`config.mk`:
```
export PLATFORM = ihp-sg13g2
export DESIGN_NAME = fp_seq_divider
export DESIGN_NICKNAME = d
export VERILOG_FILES = /design/src/rtl/fp_pkg.sv /design/src/rtl/fp_div_step.sv /design/src/rtl/fp_seq_divider.sv
export SDC_FILE = /design/constraint.sdc
export NUM_CORES = 1
export LEC_CHECK = 0
export BUFFER_PORTS_ARGS = -buffer_cell sg13g2_buf_2
export CAP_MARGIN = 20
export CORE_ASPECT_RATIO = 1.75
export CORE_MARGIN = 20
export CORE_UTILIZATION = 25
export DETAILED_ROUTE_END_ITERATION = 10
export PLACE_DENSITY = 0.53
export SYNTH_ARGS = -nofsm -noshare
export SYNTH_HDL_FRONTEND = slang
export SYNTH_SLANG_ARGS = --single-unit
```
`constraint.sdc`:
```
create_clock -name clk -period 2.15 [get_ports clk]
set_clock_uncertainty 0.2 [all_clocks]
set_input_delay 0.1075 -clock clk [delete_from_list [all_inputs] [get_ports clk]]
set_output_delay 0.1075 -clock clk [all_outputs]
set_load 0.05 [all_outputs]
```
`src/rtl/fp_pkg.sv`:
```
// Shared constants and state encoding for the floating-point ALU units
// (this divider and the fused multiplier use the same saturation codes).
package fp_pkg;
  localparam int EXP_W = 8;
  localparam int MAN_W = 24;
  localparam int BIAS  = 63;
  localparam int CNT_W = 5;

  localparam logic [EXP_W-1:0] EXP_INF = 8'h7F;
  localparam logic [EXP_W-1:0] EXP_MAX = 8'h7E;

  typedef enum logic [1:0] {
    IDLE   = 2'd0,
    DIVIDE = 2'd1,
    NORM   = 2'd2,
    DONE   = 2'd3
  } state_e;
endpackage

```
`src/rtl/fp_div_step.sv`:
```
// One restoring-division step: compare, conditionally subtract, shift left.
module fp_div_step
  import fp_pkg::*;
(
  input  logic [MAN_W:0]   rem_i,
  input  logic [MAN_W-1:0] div_i,
  output logic [MAN_W:0]   rem_o,
  output logic             q_bit_o
);

  logic [MAN_W:0] diff_s;

  // The remainder stays below the divisor after each step, so the shift never loses a set bit.
  always_comb begin
    diff_s = rem_i - {1'b0, div_i};
    if (rem_i >= {1'b0, div_i}) begin
      q_bit_o = 1'b1;
      rem_o   = diff_s << 1;
    end else begin
      q_bit_o = 1'b0;
      rem_o   = rem_i << 1;
    end
  end

endmodule

```
`src/rtl/fp_seq_divider.sv`:
```
// Iterative floating-point divider Q = A / B, one quotient bit per cycle,
// with valid/ready handshakes on both the operand and the result side.
module fp_seq_divider
  import fp_pkg::*;
(
  input  logic             clk,
  input  logic             rst,
  input  logic             in_valid,
  output logic             in_ready,
  input  logic [EXP_W-1:0] expA,
  input  logic [EXP_W-1:0] expB,
  input  logic [MAN_W-1:0] manA,
  input  logic [MAN_W-1:0] manB,
  output logic             out_valid,
  input  logic             out_ready,
  output logic [EXP_W-1:0] expAns,
  output logic [MAN_W-1:0] manAns,
  output logic             dz,
  output logic             ovf
);

  localparam logic signed [EXP_W+1:0] E_HI = (EXP_W+2)'(EXP_MAX);
  localparam logic signed [EXP_W+1:0] E_LO = (EXP_W+2)'(1);
  localparam logic signed [EXP_W+1:0] E_BIAS = (EXP_W+2)'(BIAS);

  state_e             state_q, state_d;
  logic [CNT_W-1:0]   cnt_q, cnt_d;
  logic [MAN_W:0]     rem_q, rem_d;
  logic [MAN_W:0]     quo_q, quo_d;
  logic [EXP_W-1:0]   exp_a_q, exp_a_d;
  logic [EXP_W-1:0]   exp_b_q, exp_b_d;
  logic [MAN_W-1:0]   man_b_q, man_b_d;
  logic               dz_pend_q, dz_pend_d;
  logic               zero_pend_q, zero_pend_d;
  logic [EXP_W-1:0]   exp_ans_q, exp_ans_d;
  logic [MAN_W-1:0]   man_ans_q, man_ans_d;
  logic               dz_q, dz_d;
  logic               ovf_q, ovf_d;

  logic [MAN_W:0]          step_rem_s;
  logic                    step_q_bit_s;
  logic signed [EXP_W+1:0] exp_e_s;
  logic [MAN_W-1:0]        norm_man_s;

  fp_div_step u_step (
    .rem_i   (rem_q),
    .div_i   (man_b_q),
    .rem_o   (step_rem_s),
    .q_bit_o (step_q_bit_s)
  );

  // Unbiased exponent difference rebiased; one less when the quotient is below 1.0.
  always_comb begin
    exp_e_s = $signed({2'b00, exp_a_q}) - $signed({2'b00, exp_b_q}) + E_BIAS
              - $signed({{(EXP_W+1){1'b0}}, ~quo_q[MAN_W]});
    if (quo_q[MAN_W]) begin
      norm_man_s = quo_q[MAN_W:1];
    end else begin
      norm_man_s = quo_q[MAN_W-1:0];
    end
  end

  // Next-state and datapath control.
  always_comb begin
    state_d     = state_q;
    cnt_d       = cnt_q;
    rem_d       = rem_q;
    quo_d       = quo_q;
    exp_a_d     = exp_a_q;
    exp_b_d     = exp_b_q;
    man_b_d     = man_b_q;
    dz_pend_d   = dz_pend_q;
    zero_pend_d = zero_pend_q;
    exp_ans_d   = exp_ans_q;
    man_ans_d   = man_ans_q;
    dz_d        = dz_q;
    ovf_d       = ovf_q;
    case (state_q)
      IDLE: begin
        if (in_valid) begin
          exp_a_d     = expA;
          exp_b_d     = expB;
          man_b_d     = manB;
          rem_d       = {1'b0, manA};
          quo_d       = '0;
          cnt_d       = '0;
          dz_pend_d   = (manB == '0);
          zero_pend_d = (manA == '0);
          // Zero operands skip the iteration and resolve directly in NORM.
          if ((manB == '0) || (manA == '0)) begin
            state_d = NORM;
          end else begin
            state_d = DIVIDE;
          end
        end else begin
          state_d = IDLE;
        end
      end
      DIVIDE: begin
        rem_d = step_rem_s;
        quo_d = {quo_q[MAN_W-1:0], step_q_bit_s};
        if (cnt_q == CNT_W'(MAN_W)) begin
          state_d = NORM;
        end else begin
          cnt_d = cnt_q + 5'd1;
        end
      end
      NORM: begin
        dz_d    = 1'b0;
        ovf_d   = 1'b0;
        state_d = DONE;
        if (dz_pend_q) begin
          exp_ans_d = EXP_INF;
          man_ans_d = '0;
          dz_d      = 1'b1;
        end else if (zero_pend_q) begin
          exp_ans_d = '0;
          man_ans_d = '0;
        end else if (exp_e_s > E_HI) begin
          exp_ans_d = EXP_INF;
          man_ans_d = '0;
          ovf_d     = 1'b1;
        end else if (exp_e_s < E_LO) begin
          exp_ans_d = '0;
          man_ans_d = '0;
        end else begin
          exp_ans_d = exp_e_s[EXP_W-1:0];
          man_ans_d = norm_man_s;
        end
      end
      DONE: begin
        if (out_ready) begin
          state_d = IDLE;
        end else begin
          state_d = DONE;
        end
      end
      default: begin
        state_d = IDLE;
      end
    endcase
  end

  // State, datapath and output registers with synchronous reset.
  always_ff @(posedge clk) begin
    if (rst) begin
      state_q     <= IDLE;
      cnt_q       <= '0;
      rem_q       <= '0;
      quo_q       <= '0;
      exp_a_q     <= '0;
      exp_b_q     <= '0;
      man_b_q     <= '0;
      dz_pend_q   <= 1'b0;
      zero_pend_q <= 1'b0;
      exp_ans_q   <= '0;
      man_ans_q   <= '0;
      dz_q        <= 1'b0;
      ovf_q       <= 1'b0;
    end else begin
      state_q     <= state_d;
      cnt_q       <= cnt_d;
      rem_q       <= rem_d;
      quo_q       <= quo_d;
      exp_a_q     <= exp_a_d;
      exp_b_q     <= exp_b_d;
      man_b_q     <= man_b_d;
      dz_pend_q   <= dz_pend_d;
      zero_pend_q <= zero_pend_d;
      exp_ans_q   <= exp_ans_d;
      man_ans_q   <= man_ans_d;
      dz_q        <= dz_d;
      ovf_q       <= ovf_d;
    end
  end

  assign in_ready  = (state_q == IDLE);
  assign out_valid = (state_q == DONE);
  assign expAns    = exp_ans_q;
  assign manAns    = man_ans_q;
  assign dz        = dz_q;
  assign ovf       = ovf_q;

endmodule

```
Word level (Yosys, flattened, before mapping)
Index checks and enable logic that the tools add are counted.
{"block": "word_totals", "wordCells": 64, "reg_bits": 133}
{"block": "classes", "n_addsub": 5, "n_reduce_logical": 8, "n_bitwise": 1, "magnitude_cmp": 3, "eq_ne": 7, "muxes": 27}
{"op": "$mux W24", "count": 5}
{"op": "$pmux W25 S2", "count": 2}
{"op": "$mux W25", "count": 3}
{"op": "$logic_not A24 Y1", "count": 2}
{"op": "$mux W8", "count": 4}
{"op": "$ge A25 B24 Y1", "count": 1}
{"op": "$sub A24 B24 Y24", "count": 1}
{"op": "$add A9 B7 Y10 const B", "count": 1}
{"op": "$gt A10 B8 Y1 const B", "count": 1}
{"op": "$lt A10 B2 Y1 const B", "count": 1}
{"op": "$mux W5", "count": 2}
{"op": "$pmux W5 S2", "count": 1}
{"op": "$sub A10 B2 Y10", "count": 1}
{"op": "$sub A8 B8 Y9", "count": 1}
{"op": "$mux W2", "count": 4}
{"op": "$pmux W2 S4", "count": 1}
{"op": "$ne A2 B2 Y1 const B", "count": 3}
{"op": "$add A5 B1 Y5 const B", "count": 1}
{"op": "$eq A5 B5 Y1 const B", "count": 1}
{"op": "$mux W1", "count": 5}
{"op": "$eq A2 B2 Y1 const B", "count": 2}
{"op": "$reduce_and A2 Y1", "count": 2}
{"op": "$reduce_and A3 Y1", "count": 1}
{"op": "$eq A2 B1 Y1 const B", "count": 1}
{"op": "4 further kinds", "count": 4}

Logic depth before layout (Yosys ltp)
Gate-level depths: netlist (run 1).
{"block": "depth", "depth_word": 8, "depth_mapped": 15, "ltp_nobuf": 11}

Hierarchy
A second synthesis (run 1) with hierarchy kept.
{"block": "hier_totals", "cells_unflattened": 1065, "area_unflattened_um2": 15450.2}
{"module": "fp_seq_divider", "instances": 1, "area_each_um2": 12734.2, "cells_each": 803}
{"module": "fp_div_step", "instances": 1, "area_each_um2": 2716.0, "cells_each": 262}

Worst setup path before layout (run 1)
OpenSTA, ideal clock, no wires.
{"block": "synth_timing", "path_type": "register to register", "from": "register exp_b_q[1]", "to": "register man_ans_q[4], in the netlist manAns[4]", "synth_period_minus_slack_ps": 2226, "stages_incl_launch_ff": 15, "setup_slack_ps": -76, "t_arrival_ps": 1899, "n_path_buf": 3, "cell_sequence": "dfrbpq_1 nand2b_2 a221oi_1 nor3_1 o21ai_1 buf_4 xor2_1 a22oi_1 or4_1 nand4_1 nand4_1 or4_1 buf_4 buf_8 o21ai_1"}
{"block": "synth_via", "elab_chain_cells": 8, "word_cells_on_any_way": 9, "cone_classes": "add/sub (3); order compare (2); mux (4)"}
{"item": "start, declared", "line_no": "fp_seq_divider.sv:31", "rtl": "logic [EXP_W-1:0] exp_b_q, exp_b_d;"}
{"item": "start signal, assigned", "line_no": "fp_seq_divider.sv:166", "rtl": "exp_b_q <= exp_b_d;"}
{"item": "$sub A8 B8 Y9 (*)", "line_no": "fp_seq_divider.sv:54", "rtl": "exp_e_s = $signed({2'b00, exp_a_q}) - $signed({2'b00, exp_b_q}) + E_BIAS"}
{"item": "$add A9 B7 Y10 (*)", "line_no": "fp_seq_divider.sv:54"}
{"item": "$sub A10 B2 Y10 (*)", "line_no": "fp_seq_divider.sv:55", "rtl": "- $signed({{(EXP_W+1){1'b0}}, ~quo_q[MAN_W]});"}
{"item": "$lt A10 B2 Y1", "line_no": "fp_seq_divider.sv:123", "rtl": "end else if (exp_e_s < E_LO) begin"}
{"item": "$mux W24", "line_no": "fp_seq_divider.sv:123"}
{"item": "$mux W24 (*)", "line_no": "fp_seq_divider.sv:119", "rtl": "end else if (exp_e_s > E_HI) begin"}
{"item": "$mux W24 (*)", "line_no": "fp_seq_divider.sv:116", "rtl": "end else if (zero_pend_q) begin"}
{"item": "$mux W24 (*)", "line_no": "fp_seq_divider.sv:112", "rtl": "if (dz_pend_q) begin"}
{"item": "end signal, assigned", "line_no": "fp_seq_divider.sv:171", "rtl": "man_ans_q <= man_ans_d;"}
{"item": "end, declared", "line_no": "fp_seq_divider.sv:36", "rtl": "logic [MAN_W-1:0] man_ans_q, man_ans_d;"}
Mark *: on every way between the ends. The rest lies on a longest branch, timed or not.
A chain may end at the register's enable or synchronous reset.

Final worst setup path (run 1)
{"block": "layout_timing", "from": "register exp_b_q[1]", "to": "register man_ans_q[3], in the netlist manAns[3]"}
Same word-level chain as after synthesis.

==> results of run 1 <==
synthesized netlist by cell type:
cell and instances:
nand2_1 178, dfrbpq_1 132, a21oi_1 128, o21ai_1 94, nor2_1 78, buf_1 76, nor2b_1 55, a22oi_1 34
nand2b_1 26, xor2_1 26, xnor2_1 24, inv_1 20, mux2_1 20, nor3_1 18, nor4_1 16, nand3_1 15
a21o_1 14, nand4_1 12, a221oi_1 8, nand3b_1 7, and2_1 6, and4_1 4, or2_1 3, and3_1 2
buf_4 2, buf_8 2, or3_1 2, or4_1 2, nand2b_2 1, nor2b_2 1, tiehi 1, tielo 1
critical path, stage by stage (launching register included):
cell and delay, ns:
dfrbpq_2 0.18, nand2b_2 0.10, a221oi_1 0.20, o21ai_1 0.12, o21ai_1 0.05, buf_2 0.11
xor2_1 0.12, a22oi_1 0.13, or4_1 0.22, nand4_1 0.07, nand4_1 0.14, or4_1 0.24
buf_8 0.10, buf_1 0.08, buf_8 0.08, o21ai_1 0.08
what timing repair did:
item | 4_1_cts | 5_1_grt
setup buffers | 9 | 12
cloned | 0 | 0
hold buffers | 71 | 0
hold endpoints to repair | 73 | 0
resized for setup | 8 | 58
endpoints found under the setup margin | 41 | 57
pin swaps | 11 | 41
kinds of logic (layout without fill, tap and decap cells):
group,after synthesis,count (layout)
AOI/OAI and AO/OA,278,278
xor gates and xnor gates,50,50
buffers and inverters,100,453
DFF,132,132
muxes,20,20
other,2,133
and+or+nand+nor,426,426
layout make-up:
class | instances | area [um^2]
clock buffers | 49 | 2220
fillers | 3722 | 35800
tie cells | 133 | 965
repair buffers | 380 | 3990
inverters | 20 | 109
flip-flops and latches | 132 | 6470
multi-input cells | 774 | 7480
clock inverters | 4 | 21.8
worst max-delay path by stage:
stage	startpoint	endpoint	slack (ns)	cells after the start
CTS	exp_b_q[1]	manAns[6]	-0.16	14
finish	exp_b_q[1]	manAns[3]	-0.21	15
detailed placement	exp_b_q[1]	manAns[3]	-0.16	14
global placement	exp_b_q[1]	manAns[16]	-0.13	14
global route	exp_b_q[1]	manAns[18]	-0.46	16
floorplan	exp_b_q[1]	manAns[4]	-0.02	14
power breakdown:
group / internal, mW / switching, mW
combinational: 1.32 / 1.34
clock: 3.30 / 1.13
sequential: 3.61 / 0.126
total: 8.23 / 2.59
metal layers:
layer	wire (um)	share of wire [%]	vias up
Metal2	20000	60	3393
Metal4	720	2.1	0
Metal1	-	-	4396
Metal3	12800	38	105
Metal5	0	0	-
metrics by stage:
step / cell area [um^2] / setup TNS [ns] / util, %
floorplan: 15500 / -0.416 / -
global placement: 17300 / -2.96 / 30.4
detailed placement: 17300 / -3.54 / 30.4
CTS: 20900 / -3.06 / 36.5
global route: 21300 / -13.62 / 37.2
finish: 21300 / -3.85 / 37.2
sequential cells by signal, indices dropped and copies added (netlist names):
register	flops
dz	1
rem_q	25
expAns	7
quo_q	25
cnt_q	5
exp_b_q	8
manAns	24
dz_pend_q	1
state_q	2
zero_pend_q	1
man_b_q	24
exp_a_q	8
ovf	1
==> summary.txt, run 1 <==
Clock network
  – CTS sink count: roughly 130
  – Clock Path Buffers: 3
  – Num CTS Buffers: just under 50
  – CTS tree: built
  – Root Driver: buf_16
  – Clock Latency Late Sink: around 0.30 ns
  – Reg clk slew, reported paths: ~0.020 ns
  – CTS H-tree depth: 5

STA
  – Fin crit period: between 2 and 2.5 ns
  – Period utilisation layout: 110%
  – Final worst setup slack: -0.209 ns
  – Slew Limit Headroom: around 80%
  – Final hold viol count: 0
  – Worst-margin pin slew: between 0.4 and 0.5 ns
  – Final setup vio count: 24
  – FMAX: between 0.4 and 0.5 GHz
  – Worst Hold Margin: 0.0222 ns
  – Fin. max-slew vios: 0
  – RSZ-0062 raised after global routing: yes
  – Max-fanout violation count: 1

Cells and area
  – Layout cell share with drive strength beyond 1: between 10% and 20%
  – Area Overhead vs Synth: 46.4%
  – Commonest cells after routing, fill and taps aside: buf_1 (175), nand2_1 (162), tiehi (132), dfrbpq_1 (131), a21oi_1 (115)
  – Final #Nets: 1,558
  – Layout Cells excl Fill: around 1,500
  – Commonest non-fill, non-tap cell in the layout: buf_1
  – # diodes: 0

Critical path
  – Worst R2R Start: exp_b_q[1]
  – Crit start category: flip-flop
  – Critical path required time: ~2.1 ns
  – CP Data Arrival Time: about 2.3 ns
  – FF-to-FF setup slack: -0.21 ns
  – Crit end category: flip-flop
  – Critical-path maximum fanout: 7
  – R2R cell count: 15
  – WS Path Type: flip-flop to flip-flop
  – Reg-to-reg endpoint: manAns[3]

Yosys
  – Leading area contributor after synthesis: dfrbpq_1
  – Largest family of logic cells by synthesized area: simple AND/OR/NAND/NOR gates
  – Synth warn: 1
  – Register area share after synthesis: ~45%
  – Synthesized area: roughly 15,000 um^2
  – Post-synthesis register bit count: between 100 and 150
  – Avg Inst Size Synth: ~14 um^2
  – Mux share of post-synthesis cell area: 2.50%
  – Xor and xnor area share after synthesis: under 10%
  – Simple-gate area share of the yosys netlist: between 20% and 30%
  – Mapped Cells: 1,008
  – Netlist cell types: 32
  – Top-area cell type share of the netlist area: 44.5%
  – Most area-consuming cells after synthesis: dfrbpq_1 (45%), nand2_1 (8.9%), a21oi_1 (8.0%)
  – Compound-Gate Fraction of Synth Area: between 10% and 20%

Worst hold path
  – Worst Hold Launch: in_valid
  – WHS Path Cells: 5
  – Hold Path End: zero_pend_q
  – Hold Path Class: primary input to flip-flop

Floorplan
  – Rows: 83
  – # IOs: 104
  – Core area: 57,100 um^2
  – Initial Util: 25.4%
  – Die area: 79,700 um^2
  – Chip Width: between 200 and 250 um
  – Die Ht: approximately 360 um
  – Tapcells: 0

Global route
  – Routing usage on Metal2: 15.7%
  – Gr usage total: ~5.7%
  – Remaining global-route overflow: 0
  – Grt Metal3 use: under 10%
  – Pin count of the biggest net entering global routing: 17
  – First-pass GRT wire length: 51.8 mm
  – Initial antenna violation count: 0
  – GRT Max-Usage Layer: Metal2
  – Vias in the first global route: between 7,000 and 8,000
  – Metal4 Use GR: 0%

Status
  – Failing checks: max-fanout violations, negative setup slack
  – Status: complete, but fails checks

Routing
  – Vias per cell: approximately 5.3
  – DRC viols: 0
  – Routed Antenna Nets: 0
  – Wire per inst: 22.5 um
  – 1st-iter DRT viols: ~300
  – DR vias: a little under 8,000
  – Total Wirelength: approximately 34 mm
  – Pre-antenna DRT Iters: 5

Placement
  – Buffers added on ports: approximately 100
  – HPWL after DPL: roughly 27 mm
  – Final Wtd Congestion: 0.510
  – Placed cell count: about 1,400
  – Setup WS pre-CTS: -0.162 ns

Flow run
  – Max-cap violations: 0

Power
  – Total Power: about 11 mW
  – Pwr per Cell Area: 509 nW/um^2
  – Peak VDD IR: approximately 4.6 mV
  – Leakage power: roughly 2400 nW
No activity file was read; power rests on OpenSTA's default activity.
==> run 2, diff against run 1 <==
--- a/config.mk
+++ b/config.mk
@@ -9,9 +9,11 @@
 export CAP_MARGIN = 20
 export CORE_ASPECT_RATIO = 1.75
 export CORE_MARGIN = 20
-export CORE_UTILIZATION = 25
+export CORE_UTILIZATION = 53
+export CTS_CLUSTER_DIAMETER = 80
 export DETAILED_ROUTE_END_ITERATION = 10
-export PLACE_DENSITY = 0.53
+export PLACE_DENSITY = 0.89
+export SKIP_LAST_GASP = 1
 export SYNTH_ARGS = -nofsm -noshare
 export SYNTH_HDL_FRONTEND = slang
 export SYNTH_SLANG_ARGS = --single-unit
==> run 2 against run 1 <==
Against the previous run: the run still ends with max-fanout violations, negative setup slack unresolved; critical path depth unchanged; first-iteration DRC count grew to 3.1 times the previous value; final area fell by 5.3%; clock-buffer cell count unchanged; largest cell class unchanged; highest routed layer is now Metal5.
==> summary.txt, run 2 (synthesis gave the netlist of run 1 again) <==
Status
  – Status: complete, but fails checks
  – Failing checks: max-fanout violations, negative setup slack

Placement
  – Buffers added on ports: 102 (unchanged)
  – Setup WS pre-CTS: -0.129 ns (+0.0332 ns)
  – Final Wtd Congestion: 0.513 (+0.51%)
  – HPWL after DPL: 23.5 mm (-11%)

Floorplan
  – Die Ht: 259 um (-28%)
  – Initial Util: 54.0% (+29 points)
  – Rows: 57 (-31%)
  – Die area: 42,800 um^2 (-46%)
  – # IOs: 104 (unchanged)
  – Chip Width: 165 um (-26%)
  – Tapcells: 0 (unchanged)
  – Core area: 26,900 um^2 (-53%)

Global route
  – Vias in the first global route: 8,045 (+2.0%)
  – Gr usage total: 11.3% (+5.6 points)
  – Pin count of the biggest net entering global routing: 17 (unchanged)
  – Initial antenna violation count: 0 (unchanged)
  – Remaining global-route overflow: 0 (unchanged)
  – First-pass GRT wire length: 54.4 mm (+4.9%)

Critical path
  – Critical path required time: 2.15 ns (+0.03 ns)
  – Crit end category: flip-flop
  – FF-to-FF setup slack: -0.42 ns (-0.21 ns)
  – CP Data Arrival Time: 2.58 ns (+0.25 ns)
  – WS Path Type: flip-flop to flip-flop
  – Worst R2R Start: exp_b_q[1]
  – Reg-to-reg endpoint: manAns[0]
  – Worst Setup EP: manAns[0]
  – Crit path from: exp_b_q[1]
  – R2R cell count: 15 (unchanged)
  – Crit start category: flip-flop
  – Critical-path maximum fanout: 5 (-2)

Clock network
  – CTS sink count: 132 (unchanged)
  – CTS H-tree depth: 5 (unchanged)
  – CTS tree: built
  – Root Driver: buf_8
  – Num CTS Buffers: 49 (unchanged)
  – Reg clk slew, reported paths: 0.03 ns (about the same)
  – Clock Path Buffers: 3 (unchanged)
  – Clock Latency Late Sink: 0.37 ns (+0.07 ns)

Cells and area
  – Multi-input logic area: 7520 um^2 (+0.51%)
  – Register Area: 6490 um^2 (+0.31%)
  – Area Overhead vs Synth: 38.7%
  – Commonest non-fill, non-tap cell in the layout: nand2_1
  – Final #Nets: 1,513 (-2.9%)
  – # diodes: 0 (unchanged)
  – Fillers: 999 (-73%)
  – Top flop regs: quo_q: 25 flops, rem_q: 25 flops
  – Layout cell share with drive strength beyond 1: 16.9% (+1.9 points)
  – Commonest cells after routing, fill and taps aside: nand2_1 (162), buf_1 (133), tiehi (132), dfrbpq_1 (120), buf_2 (118)

Worst hold path
  – Hold Path Class: primary input to flip-flop

STA
  – Final worst setup slack: -0.424 ns (-0.215 ns)
  – Final setup vio count: 56 (+130%)
  – Slew Limit Headroom: 68.1% (-12 points)
  – RSZ-0062 raised after global routing: yes
  – Fin. max-slew vios: 0 (unchanged)
  – Max-fanout violation count: 1 (unchanged)
  – FMAX: 0.389 GHz (-8.3%)
  – Final TNS setup: -11.42 ns (-7.58 ns)
  – Fin crit period: 2.57 ns (+0.215 ns)
  – Worst-margin pin slew: 0.801 ns (+0.305 ns)
  – Final hold viol count: 0 (unchanged)
  – Period utilisation layout: 120% (+10 points)

Routing
  – 1st-iter DRT viols: 945 (+210%)
  – DR vias: 9,152 (+16%)
  – Pre-antenna DRT Iters: 5 (unchanged)
  – Routed Antenna Nets: 0 (unchanged)
  – Vias per cell: 6.32 (+20%)
  – DRC viols: 0 (unchanged)
  – Wire per inst: 27.0 um (+20%)
  – Total Wirelength: 39.1 mm (+17%)

Power
  – Pwr per Cell Area: 480 nW/um^2 (-5.8%)
  – Peak VDD IR: 8.93 mV (+93%)
  – Leakage power: 612 nW (-74%)
  – Total Power: 9.66 mW (-11%)

Flow run
  – Max-cap violations: 0 (unchanged)
[run 2: cell count changes in the layout (fill, tap and decap cells not counted), sizes merged]
cell and delta:
buf -41, dlygate4sd3 -4
[run 2: cell type report]
| class | instances | area share (%) |
|---|---|---|
| timing repair buffer | 335 | 17.5 |
| sequential | 132 | 32.2 |
| tie | 133 | 4.79 |
| clock inverter | 4 | 0.108 |
| multi-input combinational | 774 | 37.4 |
| clock buffer | 49 | 7.47 |
| inverter | 20 | 0.550 |
[run 2: metrics by stage]
| step | hold WS, ns | util [%] | instances | instance area (um^2) |
|---|---|---|---|---|
| floorplan | 0.0133 | - | 1139 | 15500 |
| global placement | 0.0717 | 62.5 | 1293 | 16800 |
| detailed placement | 0.0756 | 62.5 | 1293 | 16800 |
| CTS | 0.00301 | 72.6 | 1420 | 19500 |
| global route | 0.0358 | 74.9 | 1447 | 20100 |
| finish | 0.0279 | 74.9 | 1447 | 20100 |
[run 2: where the power goes]
part           switching (mW)  internal, mW
clock network           0.971          2.21
logic                    1.47          1.26
registers               0.144          3.61
[run 2: worst max-delay path: stages, from the launching register on]
cell	delay (ns)
dfrbpq_2	0.18
nand2b_2	0.11
a221oi_1	0.16
buf_1	0.12
nor3_2	0.03
o21ai_1	0.17
buf_1	0.12
xor2_1	0.14
a22oi_1	0.12
or4_1	0.26
nand4_1	0.06
nand4_1	0.15
or4_1	0.24
buf_8	0.10
buf_8	0.08
o21ai_1	0.17
[run 2: timing repair]
action                                  CTS  global route
setup buffers                             7            30
pin swaps                                18            51
resized for setup                         8            82
hold endpoints to repair                 81             0
endpoints found under the setup margin   43            57
hold buffers                             67             0
[run 2: worst min path at each step]
stage          startpoint          to  slack (ns)  depth (start not counted)
2_1_floorplan     expA[0]  exp_a_q[0]        0.01                          2
3_3_place_gp    manAns[7]   manAns[7]        0.07                          2
3_5_place_dp    manAns[6]   manAns[6]        0.08                          2
4_1_cts          in_valid   dz_pend_q       0.003                          5
5_1_grt          in_valid  state_q[1]        0.04                          5
6_report         in_valid  state_q[1]        0.03                          5
[run 2: layer usage]
| layer | up-vias | wire length, um | GRT usage [%] | part of all wire (%) |
|---|---|---|---|---|
| Metal2 | 4132 | 20600 | 32.1 | 53 |
| Metal3 | 708 | 12900 | 13.2 | 33 |
| Metal1 | 4298 | - | - | - |
| Metal4 | 14 | 5630 | 2.12 | 14 |
| Metal5 | - | 51 | 0 | 0.13 |
==> run 3, diff against run 2 <==
--- a/config.mk
+++ b/config.mk
@@ -12,6 +12,7 @@
 export CORE_UTILIZATION = 53
 export CTS_CLUSTER_DIAMETER = 80
 export DETAILED_ROUTE_END_ITERATION = 10
+export HOLD_SLACK_MARGIN = 0.12
 export PLACE_DENSITY = 0.89
 export SKIP_LAST_GASP = 1
 export SYNTH_ARGS = -nofsm -noshare
==> constraint.sdc (replaced) <==
create_clock -name clk -period 2.15 [get_ports clk]
set_clock_uncertainty 0.2 [all_clocks]
set_input_delay 0.1075 -clock clk [delete_from_list [all_inputs] [get_ports clk]]
set_output_delay 0.1075 -clock clk [all_outputs]
set_load 0.005 [all_outputs]
==> run 3 against run 2 <==
Against the previous run: non-clock buffer count rose by 94; final cell count rose by 6.5%; flip-flop and latch count did not move; the flow still finishes with violations (max-fanout violations, negative setup slack); clock-buffer cell count did not move; fmax grew 0.26%; routed wire length grew 20%; die area stayed put.
==> summary.txt, run 3 (synthesis gave the netlist of run 1 again) <==
Critical path
  – Reg-to-reg endpoint: manAns[16]
  – Top Family by Delay on Critical Path: simple AND/OR/NAND/NOR gates
  – Crit start category: flip-flop
  – Worst Setup EP: manAns[16]
  – Worst R2R Start: exp_b_q[1]
  – FF-to-FF setup slack: -0.42 ns (about the same)
  – WS Path Type: flip-flop to flip-flop
  – Critical-path maximum fanout: 8 (+3)
  – Crit path depth: 16 (+1)
  – Cell Chain, Critical Path: nand2b_2, a221oi_1, buf_1, o21ai_1, o21ai_1, buf_1, xor2_1, a22oi_1, or4_1, nand4_1, nand4_1, or4_1, buf_8, buf_1, buf_8, o21ai_1
  – R2R cell count: 16 (+1)
  – Crit end category: flip-flop
  – CP Data Arrival Time: 2.60 ns (+0.02 ns)
  – Crit path from: exp_b_q[1]
  – Critical path required time: 2.18 ns (+0.03 ns)
  – Worst Path Buf+Inv: 5 (+1)
  – Slowest-stage cell, CP: or4_1
  – Crit-path max cell delay: 0.27 ns (about the same)

Status
  – Status: complete, but fails checks
  – Failing checks: max-fanout violations, negative setup slack

Clock network
  – CTS tree: built
  – Reg clk slew, reported paths: 0.02 ns (about the same)
  – Clock Path Buffers: 3 (unchanged)
  – CTS sink count: 132 (unchanged)
  – CTS H-tree depth: 5 (unchanged)
  – Root Driver: buf_8
  – Clock Latency Late Sink: 0.37 ns (about the same)
  – Num CTS Buffers: 49 (unchanged)

STA
  – Final TNS setup: -14.13 ns (-2.70 ns)
  – FMAX: 0.390 GHz (+0.26%)
  – Slew Limit Headroom: 80.9% (+13 points)
  – Final hold viol count: 0 (unchanged)
  – Fin crit period: 2.57 ns (-0.00676 ns)
  – RSZ-0062 raised after global routing: yes
  – Worst-margin pin slew: 0.479 ns (-0.322 ns)
  – Final worst setup slack: -0.417 ns (+0.00676 ns)
  – Period utilisation layout: 119% (-0.31 points)
  – Fin. max-slew vios: 0 (unchanged)
  – Max-fanout violation count: 1 (unchanged)
  – Final setup vio count: 57 (+1.8%)
  – Worst Hold Margin: 0.122 ns (+0.0944 ns)

Power
  – Pwr per Cell Area: 460 nW/um^2 (-4.3%)
  – Psw: 2.72 mW (+5.4%)
  – Peak VDD IR: 8.94 mV (+0.20%)
  – Clock share of power: 32.2% (-0.7 points)
  – Combinational Power Share: 29.8% (+1.6 points)
  – Total Power: 9.94 mW (+2.9%)
  – Sw frac: 27.4% (+0.65 points)
  – Internal Pwr Total: 7.22 mW (+2.0%)
  – Register share of total power: 37.9% (-1.0 points)
  – Leakage power: 557 nW (-8.9%)

Flow run
  – Max-cap violations: 0 (unchanged)

Global route
  – Pin count of the biggest net entering global routing: 17 (unchanged)
  – Remaining global-route overflow: 0 (unchanged)
  – Initial antenna violation count: 0 (unchanged)
  – Vias in the first global route: 8,866 (+10%)
  – Gr usage total: 13.1% (+1.8 points)
  – First-pass GRT wire length: 62.7 mm (+15%)

Cells and area
  – Area Overhead vs Synth: 49.0%
  – Top flop regs: quo_q: 25 flops, rem_q: 25 flops
  – Final #Nets: 1,607 (+6.2%)
  – # diodes: 0 (unchanged)
  – Commonest cells after routing, fill and taps aside: nand2_1 (163), dlygate4sd3_1 (155), buf_1 (137), tiehi (132), buf_2 (121)
  – Layout Cells excl Fill: 1,541 (+6.5%)
  – Commonest non-fill, non-tap cell in the layout: nand2_1
  – Layout cell share with drive strength beyond 1: 16.4% (-0.51 points)

Routing
  – Total Wirelength: 46.9 mm (+20%)
  – Vias per cell: 6.66 (+5.3%)
  – DR vias: 10,265 (+12%)
  – Routed Antenna Nets: 0 (unchanged)
  – 1st-iter DRT viols: 1,141 (+21%)
  – DRC viols: 0 (unchanged)
  – Wire per inst: 30.5 um (+13%)
  – Pre-antenna DRT Iters: 5 (unchanged)

Floorplan
  – Tapcells: 0 (unchanged)
  – Initial Util: 54.0% (unchanged)
  – Die Ht: 259 um (unchanged)
  – Die area: 42,800 um^2 (unchanged)
  – Core area: 26,900 um^2 (unchanged)
  – Rows: 57 (unchanged)
  – Chip Width: 165 um (unchanged)
  – # IOs: 104 (unchanged)

Placement
  – Setup WS pre-CTS: -0.129 ns (unchanged)
  – HPWL after DPL: 23.5 mm (unchanged)
  – Placed cell count: 1,293 (unchanged)
  – Final Wtd Congestion: 0.513 (unchanged)
  – Buffers added on ports: 102 (unchanged)

Worst hold path
  – Hold Path Class: flip-flop to flip-flop
run 3: cell count changes in the layout (fill, tap and decap cells not counted), moves of 3 or more:
cell,delta
a21oi_2,+3
dlygate4sd3_1,+88
nor2b_1,-3
nor2b_2,+3
buf_1,+4
buf_2,+3
a21oi_1,-3
buf_8,-3
run 3: cell type report:
type	instances	area [um^2]
fillers	873	5250
multi-input cells	774	7540
clock inverters	4	21.8
clock buffers	49	1500
repair buffers	429	5000
flip-flops and latches	132	6490
tie cells	133	965
inverters	20	111
run 3: per-stage QoR:
step                      utilization [%]  instance area [um^2]
after global routing                 80.5                 21600
after floorplan                         -                 15500
after CTS                            77.9                 21000
final                                80.5                 21600
after global placement               62.5                 16800
after detailed placement             62.5                 16800
run 3: power by group through the flow:
| stage | Combinational, mW | Clock, mW | Sequential, mW |
|---|---|---|---|
| floorplan | 1.43 | 0 | 3.70 |
| global placement | 1.85 | 0 | 3.75 |
| detailed placement | 1.92 | 0 | 3.76 |
| CTS | 2.17 | 3.14 | 3.74 |
| global route | 3.12 | 3.32 | 3.79 |
| finish | 2.97 | 3.21 | 3.77 |
run 3: what timing repair did:
| action | CTS | global route |
|---|---|---|
| setup endpoints to repair | 43 | 70 |
| gates resized for setup | 8 | 89 |
| hold buffers | 155 | 0 |
| setup buffers | 7 | 36 |
| endpoints found under the hold margin | 118 | 0 |
| pin swaps | 18 | 61 |
run 3: worst min path at each step:
| stage | from | end | slack, ns | cells after the start |
|---|---|---|---|---|
| floorplan | expA[0] | exp_a_q[0] | 0.01 | 2 |
| global placement | manAns[7] | manAns[7] | 0.07 | 2 |
| detailed placement | manAns[6] | manAns[6] | 0.08 | 2 |
| CTS | cnt_q[4] | cnt_q[4] | 0.12 | 2 |
| global route | cnt_q[4] | cnt_q[4] | 0.13 | 2 |
| finish | dz | dz | 0.12 | 2 |
run 3: routing by layer:
layer	vias to the layer above	wire length [um]	part of all wire [%]	track usage, %
Metal4	20	8530	18	3.24
Metal2	4723	23200	49	37.2
Metal5	-	43	0.092	0
Metal3	1038	15200	32	14.6
Metal1	4484	-	-	-
run 3: worst min-delay path: stages (launching register included):
cell,delay (ns)
dfrbpq_1,0.18
nand2_1,0.04
a21oi_1,0.06
